File: src/rtl/uart_rx.sv
// UART receiver: x16 oversampled start/data/stop deserialiser.
// Define UART_RX_PARITY_EN to add an even-parity bit and parity_err.
module uart_rx #(
    parameter int DBIT    = 8,
    parameter int SB_TICK = 16
) (
    input  logic            clk,
    input  logic            reset_n,
    input  logic            s_tick,
    input  logic            rx,
    output logic [DBIT-1:0] rx_data,
    output logic            rx_done_tick,
`ifdef UART_RX_PARITY_EN
    output logic            parity_err,
`endif
    output logic            frame_err
);
    localparam int SW = (SB_TICK <= 16) ? 4 : 6;
    localparam int NW = $clog2(DBIT);

    typedef enum logic [2:0] {
        IDLE   = 3'd0,
        START  = 3'd1,
        DATA   = 3'd2,
`ifdef UART_RX_PARITY_EN
        PARITY = 3'd3,
`endif
        STOP   = 3'd4
    } state_t;

    state_t          state_q, state_d;
    logic            rx_m_q, rx_s_q;
    logic [SW-1:0]   s_cnt_q, s_cnt_d;
    logic [NW-1:0]   n_cnt_q, n_cnt_d;
    logic [DBIT-1:0] sh_q, sh_d;
    logic [DBIT-1:0] data_q, data_d;
    logic            done_q, done_d;
    logic            ferr_q, ferr_d;
`ifdef UART_RX_PARITY_EN
    logic            par_q, par_d;
    logic            perr_q, perr_d;
`endif

    always_comb begin
        state_d = state_q;
        s_cnt_d = s_cnt_q;
        n_cnt_d = n_cnt_q;
        sh_d    = sh_q;
        data_d  = data_q;
        ferr_d  = ferr_q;
        done_d  = 1'b0;
`ifdef UART_RX_PARITY_EN
        par_d   = par_q;
        perr_d  = perr_q;
`endif
        unique case (state_q)
            IDLE: begin
                if (!rx_s_q) begin
                    state_d = START;
                    s_cnt_d = '0;
                end
            end
            START: begin
                if (s_tick) begin
                    if (s_cnt_q == SW'(7)) begin
                        // A line back high at mid start bit is noise.
                        if (!rx_s_q) begin
                            state_d = DATA;
                            s_cnt_d = '0;
                            n_cnt_d = '0;
                        end else begin
                            state_d = IDLE;
                        end
                    end else begin
                        s_cnt_d = s_cnt_q + SW'(1);
                    end
                end
            end
            DATA: begin
                if (s_tick) begin
                    if (s_cnt_q == SW'(15)) begin
                        sh_d    = {rx_s_q, sh_q[DBIT-1:1]};
                        s_cnt_d = '0;
                        if (n_cnt_q == NW'(DBIT - 1)) begin
`ifdef UART_RX_PARITY_EN
                            state_d = PARITY;
`else
                            state_d = STOP;
`endif
                        end else begin
                            n_cnt_d = n_cnt_q + NW'(1);
                        end
                    end else begin
                        s_cnt_d = s_cnt_q + SW'(1);
                    end
                end
            end
`ifdef UART_RX_PARITY_EN
            PARITY: begin
                if (s_tick) begin
                    if (s_cnt_q == SW'(15)) begin
                        par_d   = rx_s_q;
                        s_cnt_d = '0;
                        state_d = STOP;
                    end else begin
                        s_cnt_d = s_cnt_q + SW'(1);
                    end
                end
            end
`endif
            STOP: begin
                if (s_tick) begin
                    if (s_cnt_q == SW'(SB_TICK - 1)) begin
                        data_d  = sh_q;
                        ferr_d  = ~rx_s_q;
                        done_d  = 1'b1;
`ifdef UART_RX_PARITY_EN
                        perr_d  = (^sh_q) ^ par_q;
`endif
                        state_d = IDLE;
                    end else begin
                        s_cnt_d = s_cnt_q + SW'(1);
                    end
                end
            end
            default: state_d = IDLE;
        endcase
    end

    always_ff @(posedge clk) begin
        if (!reset_n) begin
            rx_m_q  <= 1'b1;
            rx_s_q  <= 1'b1;
            state_q <= IDLE;
            s_cnt_q <= '0;
            n_cnt_q <= '0;
            sh_q    <= '0;
            data_q  <= '0;
            done_q  <= 1'b0;
            ferr_q  <= 1'b0;
`ifdef UART_RX_PARITY_EN
            par_q   <= 1'b0;
            perr_q  <= 1'b0;
`endif
        end else begin
            rx_m_q  <= rx;
            rx_s_q  <= rx_m_q;
            state_q <= state_d;
            s_cnt_q <= s_cnt_d;
            n_cnt_q <= n_cnt_d;
            sh_q    <= sh_d;
            data_q  <= data_d;
            done_q  <= done_d;
            ferr_q  <= ferr_d;
`ifdef UART_RX_PARITY_EN
            par_q   <= par_d;
            perr_q  <= perr_d;
`endif
        end
    end

    assign rx_data      = data_q;
    assign rx_done_tick = done_q;
    assign frame_err    = ferr_q;
`ifdef UART_RX_PARITY_EN
    assign parity_err   = perr_q;
`endif

endmodule

File: config.mk
export PLATFORM = asap7
export DESIGN_NAME = uart_rx
export DESIGN_NICKNAME = d
export VERILOG_FILES = /design/src/rtl/uart_rx.sv
export SDC_FILE = /design/constraint.sdc
export NUM_CORES = 1
export LEC_CHECK = 0
export BUFFER_PORTS_ARGS = -buffer_cell BUFx4_ASAP7_75t_R
export CORE_MARGIN = 2
export CORE_UTILIZATION = 50
export CORNER = BC
export DETAILED_ROUTE_END_ITERATION = 10
export GPL_TIMING_DRIVEN = 0
export PLACE_DENSITY_LB_ADDON = 0.2
export SETUP_SLACK_MARGIN = 50.0
export SYNTH_ARGS = -nofsm -noshare
export SYNTH_HDL_FRONTEND = slang
export SYNTH_SLANG_ARGS = --single-unit
File: constraint.sdc
# times in ps, capacitances in fF
create_clock -name clk -period 325 [get_ports clk]
set_input_delay 16.25 -clock clk [delete_from_list [all_inputs] [get_ports clk]]
set_output_delay 16.25 -clock clk [all_outputs]
set_load 10 [all_outputs]
==> out/metrics.yaml, run 1 <==
worst_pin_slew_ps: 66.95
p_leak_nw: 18.56
seq_area_frac_synth_pct: 38.81
cts_buffers: 5
finalSetupTns_ps: 0
clkLatencyLatePin_ps: 36
seq_area_sq_um: 8.748
path_max_fanout: 10
start_util_pct: 52.37
vdd_drop_max_mv: 2.582
finalSetupViolations: 0
rows: 24
yosysWarningCount: 1
rsz0062_at_grt: "false"
hold_path_class: "in -> reg"
cts_tree: "done"
most-common-layout-cells: "30 x DFFHQNx1, 29 x INVx1, 26 x NAND2x1"
worstSetupEndpointType: "flip-flop"
worst_slack_ps: 130.8
finalCritPeriodShare_pct: 59.75
worst_path_max_delay_cell: "DFFHQNx1"
cp-start-kind: "flip-flop"
slowest_delay_ps: 51
synth.net_count: 182
gp_congestion: 0.5135
fin_total_pwr_mw: 0.2873
synth_cell_types: 28
final_max_slew_viol_count: 0
grt-ovfl-total: 0
rrSetupSlack_ps: 131
grt_pass1_vias: 1490
critPathRequiredTime_ps: 355
final-hold-violation-count: 0
outcome: "completed"
core_sq_um: 43.04
powerDensity_mw_per_mm2: 10980
chipWidth_um: 10.71
drtIter0Drc: 16
syn_area_sq_um: 22.54
grt_max_degree: 11
path_cells: "OR4x1 > OR4x2 > BUFx6f > BUFx12f > NAND2x1 > OA211x2"
relSlewSlack_pct: 79.08
cts.clk_slew.worst_paths_ps: 21
fp.dieH_um: 10.71
area_delta_synth_final_pct: 16.10
num_vias: 1663
final_common_cell: "DFFHQNx1"
post-route-min-period_ps: 194.2
cts-root-buf: "BUFx2"
fin_nets: 203
htreeDepth: 2
port_buffers: 13
synth-seq-cells: 30
n_fill_cell: 221
grt_first_pass_wirelength_um: 662
critical_path_class: "reg -> reg"
dp_hpwl_um: 299.1
maxCapViolCount: 0
grt.total_usage_pct: 4.483
syn_avg_cell_area_sq_um: 0.1266
cts-resized-gates: 0
viasPerCell: 6.733
syn_inst: 178
drive_gt1_share_pct: 34.17
drc: 0
skew_ps: 2.472
antennaDiodeCount: 0
fmax_ghz: 5.150
cts_buffer_depth: 2
die_area_sq_um: 114.8
firstDrtPassIters: 2
pin_count: 14
detail-route-antenna-nets: 0
multi_input_area_sq_um: 11.15
clock-sinks: 30
cp.arrival_ps: 224
drt_wl_total_um: 404
wl_per_cell_um: 1.636
place_ws_ps: 129.9
[repair_timing]
item | CTS | global route
endpoints found under the hold margin | 1 | 0
hold buffers | 1 | 0
setup buffers | 0 | 0
[synth_stat cells]
cell type | n | area share (%)
AND2x2 | 2 | 0.78
AND3x1 | 9 | 3.5
AND4x1 | 3 | 1.4
AO21x1 | 6 | 2.3
AO221x1 | 1 | 0.65
AOI211x1 | 1 | 0.78
AOI21x1 | 5 | 2.6
AOI221x1 | 1 | 0.91
BUFx12f | 2 | 2.3
BUFx2 | 4 | 1.3
BUFx4f | 1 | 0.52
BUFx6f | 3 | 1.9
DFFHQNx1 | 30 | 39
INVx1 | 29 | 5.6
NAND2x1 | 26 | 10
NAND3x1 | 1 | 0.71
NOR2x1 | 5 | 1.9
NOR3x1 | 1 | 0.71
OA211x2 | 22 | 11
OA21x2 | 8 | 3.6
OAI21x1 | 1 | 0.52
OR2x2 | 2 | 0.78
OR3x1 | 6 | 2.3
OR3x2 | 1 | 0.45
OR4x1 | 4 | 1.8
OR4x2 | 1 | 0.52
OR5x1 | 2 | 1.0
XOR2x2 | 1 | 0.71
[logic make-up (layout without fill, tap and decap cells)]
kind of cell / count (synthesis) / count (layout) / share of synthesized area [%]
and+or+nand+nor: 63 / 63 / 26.00
buffers and inverters: 39 / 60 / 11.71
xor gates and xnor gates: 1 / 1 / 0.7115
AOI/OAI and AO/OA: 45 / 45 / 22.77
DFF: 30 / 30 / 38.81
[path summary, 6_finish.rpt]
| path | from | end | depth (start not counted) |
|---|---|---|---|
| worst max-delay path | s_cnt_q[0]$_SDFFE_PN0P_ | sh_q[5]$_SDFFE_PN0P_ | 6 |
| worst min-delay path | rx | rx_m_q$_SDFF_PN1_ | 3 |
| worst max register to register | s_cnt_q[0]$_SDFFE_PN0P_ | sh_q[5]$_SDFFE_PN0P_ | 6 |
| worst min register to register | rx_m_q$_SDFF_PN1_ | rx_s_q$_SDFF_PN1_ | 1 |
[per-layer routing]
layer  vias up  wire length (um)  track usage [%]
M7           -                 0                0
M6           0                 0                0
M5           0                 9            1.253
M4          13                39            2.256
M3          89               195            8.458
M2         914               160            9.843
M1         647                 -                -
[sequential cells by signal, summed over array words and instances (netlist names)]
| register | count |
|---|---|
| frame_err | 1 |
| n_cnt_q | 3 |
| rx_data | 8 |
| rx_done_tick | 1 |
| rx_m_q | 1 |
| rx_s_q | 1 |
| s_cnt_q | 4 |
| sh_q | 8 |
| state_q | 3 |
[metrics by stage]
stage          instance area (sq um)  hold WS (ps)  utilization (%)  cells
2_1_floorplan                  22.54         20.80                -    178
3_3_place_gp                   25.27         30.83            58.71    239
3_5_place_dp                   25.27         30.85            58.71    239
4_1_cts                        26.17         8.095            60.81    247
5_1_grt                        26.17         6.300            60.81    247
6_report                       26.17         8.513            60.81    247
[area by class of cell]
cell class | instances | share of cell area (%)
flip-flops and latches | 30 | 33.43
multi-input cells | 109 | 42.62
well taps | 48 | 5.348
plain buffers | 10 | 5.237
inverters | 29 | 4.847
clock buffers | 7 | 3.175
repair buffers | 14 | 5.348
[power breakdown]
part | switching [mW] | total, mW | leakage, nW | internal [mW]
clock | 0.0485 | 0.111 | 0.674 | 0.0620
sequential | 0.00370 | 0.146 | 4.88 | 0.142
combinational | 0.0170 | 0.0308 | 13.0 | 0.0138
total | 0.0691 | 0.287 | 18.6 | 0.218
[worst max-delay path: cells and delay by family (launching register included)]
| family | cells | cell delay [ps] |
|---|---|---|
| flops | 1 | 51 |
| buf+inv | 2 | 33 |
| compound gates | 1 | 20 |
| simple gates | 3 | 82 |
Power figures use the tool's default switching activity.
==> inputs of run 2 (changes only) <==
==> constraint.sdc (replaced) <==
# times in ps, capacitances in fF
create_clock -name clk -period 195 [get_ports clk]
set_input_delay 9.75 -clock clk [delete_from_list [all_inputs] [get_ports clk]]
set_output_delay 9.75 -clock clk [all_outputs]
set_load 10 [all_outputs]
==> run 2 against run 1 <==
Effect of this change:
- register-to-register slack got worse by 120 ps
- critical path depth did not move
- clock-buffer cell count is 1 higher
- combinational power increased by 140%
- global-route usage rose by 0.47 points
- hold slack worse by 3.1 ps
- sequential share of layout area decreased by 5.5 points
- critical endpoint is now s_cnt_q[1]$_SDFFE_PN0P_
- highest routed layer unchanged
==> out/metrics.yaml, run 2 (synthesis results as in run 1) <==
chipWidth_um: 10.71  # unchanged
firstDrtPassIters: 4  # was 2
critical_path_class: "reg -> reg"  # unchanged
dpl.cell_count: 239  # unchanged
worstPathBufferInverterCount: 1  # was 2
grt.total_usage_pct: 4.955  # was 4.483%
grt-ovfl-total: 0  # unchanged
skew_ps: 2.633  # was 2.472 ps
grt_pass1_vias: 1598  # was 1490
drtIter0Drc: 44  # was 16
worst_path_max_delay_cell: "DFFHQNx1"  # unchanged
cts_buffers: 5  # unchanged
fin_nets: 245  # was 203
vdd_drop_max_mv: 7.264  # was 2.582 mV
final_common_cell: "BUFx3"  # was DFFHQNx1
r2r_end: "s_cnt_q[1]$_SDFFE_PN0P_"  # was sh_q[5]$_SDFFE_PN0P_
maxCapViolCount: 0  # unchanged
powerDensity_mw_per_mm2: 17540  # was 10980 mW/mm^2
fin_cells: 290  # was 247
grt_max_degree: 11  # unchanged
worst-path-stages: 6  # unchanged
slowest_delay_ps: 42  # was 51 ps
detail-route-antenna-nets: 0  # unchanged
gp_congestion: 0.5079  # was 0.5135
rsz0062_at_grt: "true"  # was false
viasPerCell: 6.172  # was 6.733
wl_m2_um: 178  # was 160 um
final-hold-violation-count: 0  # unchanged
critPathRequiredTime_ps: 227  # was 355 ps
path_max_fanout: 2  # was 10
rows: 24  # unchanged
hold-path-endpoint: "sh_q[6]$_SDFFE_PN0P_"  # was rx_m_q$_SDFF_PN1_
port_buffers: 13  # unchanged
r2r_cells: 6  # unchanged
finalSetupViolations: 0  # unchanged
worst_pin_slew_ps: 56.33  # was 66.95 ps
clkLatencyLatePin_ps: 37  # was 36 ps
fp.dieH_um: 10.71  # unchanged
r2r_start: "s_cnt_q[0]$_SDFFE_PN0P_"  # unchanged
p_leak_nw: 27.20  # was 18.56 nW
path_cells: "BUFx3 > OR3x2 > OR5x1 > OA211x2 > NAND2x1 > OA211x2"  # was OR4x1 > OR4x2 > BUFx6f > BUFx12f > NAND2x1 > OA211x2
outcome: "completed"  # unchanged
final_max_slew_viol_count: 0  # unchanged
htreeDepth: 2  # unchanged
cts_tree: "done"  # unchanged
finalSetupTns_ps: 0  # unchanged
start_util_pct: 52.37  # unchanged
m4WireLength_um: 36  # was 39 um
whs_path_depth: 2  # was 3
crit_path_frequent_cell: "OA211x2"
cts.clk_slew.worst_paths_ps: 23  # was 21 ps
grt_first_pass_wirelength_um: 733  # was 662 um
wl_per_cell_um: 1.631  # was 1.636 um
rrSetupSlack_ps: 14  # was 131 ps
cts-root-buf: "BUFx2"  # unchanged
num_vias: 1790  # was 1663
hold_path_class: "in -> reg"  # unchanged
worstSetupEndpointType: "flip-flop"  # unchanged
min_from: "reset_n"  # was rx
antennaDiodeCount: 0  # unchanged
clock-sinks: 30  # unchanged
dr_wl_m3_um: 248  # was 195 um
die_area_sq_um: 114.8  # unchanged
cts_buffer_depth: 2  # unchanged
fmax_ghz: 5.534  # was 5.150 GHz
drc: 0  # unchanged
final_util_pct: 73.10  # was 60.81%
whs_ps: 5.462  # was 8.513 ps
finalCritPeriodShare_pct: 92.67  # was 59.75%
relSlewSlack_pct: 82.40  # was 79.08%
cp-start-kind: "flip-flop"  # unchanged
core_sq_um: 43.04  # unchanged
pin_count: 14  # unchanged
post-route-min-period_ps: 180.7  # was 194.2 ps
crit_family: "simple AND/OR/NAND/NOR gates"  # unchanged
cp.arrival_ps: 213  # was 224 ps
area_delta_synth_final_pct: 39.58  # was 16.10%
most-common-layout-cells: "32 x BUFx3, 28 x DFFHQNx1, 27 x INVx1"  # was 30 x DFFHQNx1, 29 x INVx1, 26 x NAND2x1
drt_wl_total_um: 473  # was 404 um
fin_total_pwr_mw: 0.5520  # was 0.2873 mW
dp_hpwl_um: 293.1  # was 299.1 um
drive_gt1_share_pct: 50.41  # was 34.17%
## run 2: routing by layer
| metal | share of wire (%) | global-route usage [%] | vias up |
|---|---|---|---|
| M4 | 7.6 | 1.934 | 16 |
| M2 | 38 | 10.46 | 960 |
| M1 | - | - | 732 |
| M3 | 52 | 10.23 | 82 |
| M7 | 0 | 0 | - |
| M5 | 1.9 | 1.253 | 0 |
| M6 | 0 | 0 | 0 |
## run 2: report_power, final
group / total, mW / internal, mW / leakage [nW] / switching, mW
logic: 0.0747 / 0.0378 / 21.2 / 0.0368
clock network: 0.237 / 0.149 / 0.989 / 0.0879
registers: 0.240 / 0.237 / 4.98 / 0.00338
## run 2: timing repair
action | 4_1_cts | 5_1_grt
pin swaps | 12 | 15
setup buffers | 26 | 12
setup endpoints to repair | 28 | 28
resized for setup | 12 | 11
cloned | 1 | 2
endpoints found under the hold margin | 1 | 1
hold buffers | 1 | 1
## run 2: layout make-up
cell class	instances	area [sq um]
clock buffers	8	1.152
fillers	209	11.58
inverters	29	1.312
repair buffers	56	5.701
plain buffers	10	1.429
multi-input cells	109	11.69
flip-flops and latches	30	8.777
well taps	48	1.400
## run 2: per-stage QoR
stage,area (sq um),setup slack [ps]
floorplan,23.02,12.82
finish,31.46,14.29
CTS,29.76,16.39
global route,31.46,11.98
global placement,25.75,3.644
detailed placement,25.75,2.133
## run 2: how the worst max path moves through the flow
stage                                  from                 endpoint
finish              s_cnt_q[0]$_SDFFE_PN0P_  s_cnt_q[1]$_SDFFE_PN0P_
global route        s_cnt_q[0]$_SDFFE_PN0P_  s_cnt_q[1]$_SDFFE_PN0P_
CTS                 n_cnt_q[1]$_SDFFE_PN0P_  n_cnt_q[1]$_SDFFE_PN0P_
detailed placement  s_cnt_q[1]$_SDFFE_PN0P_     sh_q[7]$_SDFFE_PN0P_
global placement    s_cnt_q[0]$_SDFFE_PN0P_  rx_data[6]$_SDFFE_PN0P_
floorplan           s_cnt_q[1]$_SDFFE_PN0P_     sh_q[7]$_SDFFE_PN0P_
==> inputs of run 3 (changes only) <==
--- a/config.mk
+++ b/config.mk
@@ -6,13 +6,12 @@
 export NUM_CORES = 1
 export LEC_CHECK = 0
 export BUFFER_PORTS_ARGS = -buffer_cell BUFx4_ASAP7_75t_R
-export CORE_MARGIN = 2
 export CORE_UTILIZATION = 50
 export CORNER = BC
 export DETAILED_ROUTE_END_ITERATION = 10
 export GPL_TIMING_DRIVEN = 0
 export PLACE_DENSITY_LB_ADDON = 0.2
-export SETUP_SLACK_MARGIN = 50.0
+export REMOVE_ABC_BUFFERS = 1
 export SYNTH_ARGS = -nofsm -noshare
 export SYNTH_HDL_FRONTEND = slang
 export SYNTH_SLANG_ARGS = --single-unit
==> run 3 against run 2 <==
Effect of this change:
- worst setup slack worse by 9.5 ps
- power down 13%
- clock-buffer cell count down 1
- via count down 11%
- cell count down 14%
- design area down 18%
- non-clock buffer count down 41
- fmax down 5.0%
- routed wire length down 24%
- hold slack better by 0.81 ps
- critical endpoint is now sh_q[0]$_SDFFE_PN0P_
==> out/metrics.yaml, run 3 (synthesis results as in run 1) <==
cp-start-kind: "flip-flop"  # unchanged
skew_ps: 2.938  # was 2.633 ps
post-route-min-period_ps: 190.2  # was 180.7 ps
worstSetupEndpointType: "flip-flop"  # unchanged
use_m3_pct: 12.35  # was 10.23%
antennaDiodeCount: 0  # unchanged
most-common-layout-cells: "29 x INVx1, 27 x DFFHQNx1, 26 x NAND2x1"  # was 32 x BUFx3, 28 x DFFHQNx1, 27 x INVx1
gp_congestion: 0.4796  # was 0.5079
cp.arrival_ps: 219  # was 213 ps
cts-root-buf: "BUFx2"  # unchanged
port_buffers: 13  # unchanged
area_delta_synth_final_pct: 14.68  # was 39.58%
maxCapViolCount: 0  # unchanged
pin_count: 14  # unchanged
grt_use_m4_pct: 2.413  # was 1.934%
relSlewSlack_pct: 78.64  # was 82.40%
firstDrtPassIters: 3  # was 4
critPathRequiredTime_ps: 224  # was 227 ps
detail-route-antenna-nets: 0  # unchanged
grt_pass1_vias: 1435  # was 1598
drc: 0  # unchanged
critical_path_class: "reg -> reg"  # unchanged
whs_ps: 6.270  # was 5.462 ps
start_util_pct: 52.37  # unchanged
powerDensity_mw_per_mm2: 18600  # was 17540 mW/mm^2
wl_per_cell_um: 1.456  # was 1.631 um
p_leak_nw: 17.58  # was 27.20 nW
cts_buffer_depth: 2  # unchanged
clock-sinks: 30  # unchanged
hold_path_class: "in -> reg"  # unchanged
rows: 24  # unchanged
finalSetupViolations: 0  # unchanged
fmax_ghz: 5.257  # was 5.534 GHz
m2_usage_pct: 12.61  # was 10.46%
cts_tree: "done"  # unchanged
drt_wl_total_um: 361  # was 473 um
clkLatencyLatePin_ps: 37  # about the same
die_area_sq_um: 75.93  # was 114.8 sq um
worst_pin_slew_ps: 68.36  # was 56.33 ps
rsz0062_at_grt: "false"  # was true
fin_nets: 204  # was 245
viasPerCell: 6.391  # was 6.172
num_vias: 1585  # was 1790
final_max_slew_viol_count: 0  # unchanged
final_common_cell: "INVx1"  # was BUFx3
path_max_fanout: 16  # was 2
cts.clk_slew.worst_paths_ps: 21  # was 23 ps
cts_buffers: 5  # unchanged
drive_gt1_share_pct: 36.50  # was 50.41%
finalCritPeriodShare_pct: 97.54  # was 92.67%
htreeDepth: 2  # unchanged
dpl.cell_count: 229  # was 239
fin_cells: 248  # was 290
core_sq_um: 43.04  # unchanged
fp.dieH_um: 8.714  # was 10.71 um
outcome: "completed"  # unchanged
final-hold-violation-count: 0  # unchanged
dp_hpwl_um: 248.5  # was 293.1 um
grt-ovfl-total: 0  # unchanged
grt_max_degree: 28  # was 11
grt.total_usage_pct: 6.089  # was 4.955%
vdd_drop_max_mv: 3.848  # was 7.264 mV
drtIter0Drc: 38  # was 44
chipWidth_um: 8.714  # was 10.71 um
grt_first_pass_wirelength_um: 609  # was 733 um
top_usage_layer: "M2"  # unchanged
## run 3: cell count changes in the layout (fill, tap and decap cells not counted), moves of 2 or more
cell and change:
AND2x2 +2, BUFx3 -24, INVx1 +2, AND2x4 -2
BUFx6f -14, NAND2x2 -4, BUFx12f -2, NAND2x1 +4
## run 3: what timing repair did
item	CTS	global route
setup buffers	1	8
hold buffers	2	1
resized for setup	4	0
setup endpoints to repair	17	6
pin swaps	1	2
hold endpoints to repair	2	1
## run 3: final cells by class
cell class	instances	area (sq um)
Clock buffer	7	0.8311
Fill cell	232	17.19
Inverter	29	1.268
Multi-Input combinational cell	109	11.17
Sequential cell	30	8.792
Tap cell	48	1.400
Timing Repair Buffer	25	2.391
## run 3: power by group
group | leakage (nW) | internal (mW) | switching, mW
clock network | 0.674 | 0.103 | 0.0790
logic | 11.9 | 0.0261 | 0.0284
registers | 5.02 | 0.238 | 0.00634
## run 3: final timing paths
check | end | slack, ps | cells past startpoint | startpoint
worst min register to register | rx_s_q$_SDFF_PN1_ | 29 | 1 | rx_m_q$_SDFF_PN1_
worst min-delay path | rx_s_q$_SDFF_PN1_ | 6 | 3 | reset_n
worst max register to register | sh_q[0]$_SDFFE_PN0P_ | 5 | 4 | s_cnt_q[0]$_SDFFE_PN0P_
worst max-delay path | sh_q[0]$_SDFFE_PN0P_ | 5 | 4 | s_cnt_q[0]$_SDFFE_PN0P_
## run 3: layer usage
layer | vias up | wire, um
M7 | - | 0
M6 | 0 | 0
M5 | 0 | 11
M4 | 14 | 25
M3 | 74 | 183
M2 | 848 | 140
M1 | 649 | -
## run 3: metrics by stage
stage	power [mW]	setup slack, ps	utilization [%]	TNS (ps)	cell area, sq um
CTS	0.4773	3.294	58.27	0	25.08
finish	0.4808	4.789	60.06	0	25.85
detailed placement	0.3011	-30.36	55.52	-317.6	23.90
global route	0.4927	0.1286	60.06	0	25.85
global placement	0.3000	-28.76	55.52	-286.4	23.90
floorplan	0.2915	-12.99	-	-116.9	21.17
## run 3: critical path: stages, from the launching register on
cell      delay (ps)
DFFHQNx1          51
OR4x1             39
OR4x2             54
NAND2x1           14
OA211x2           21
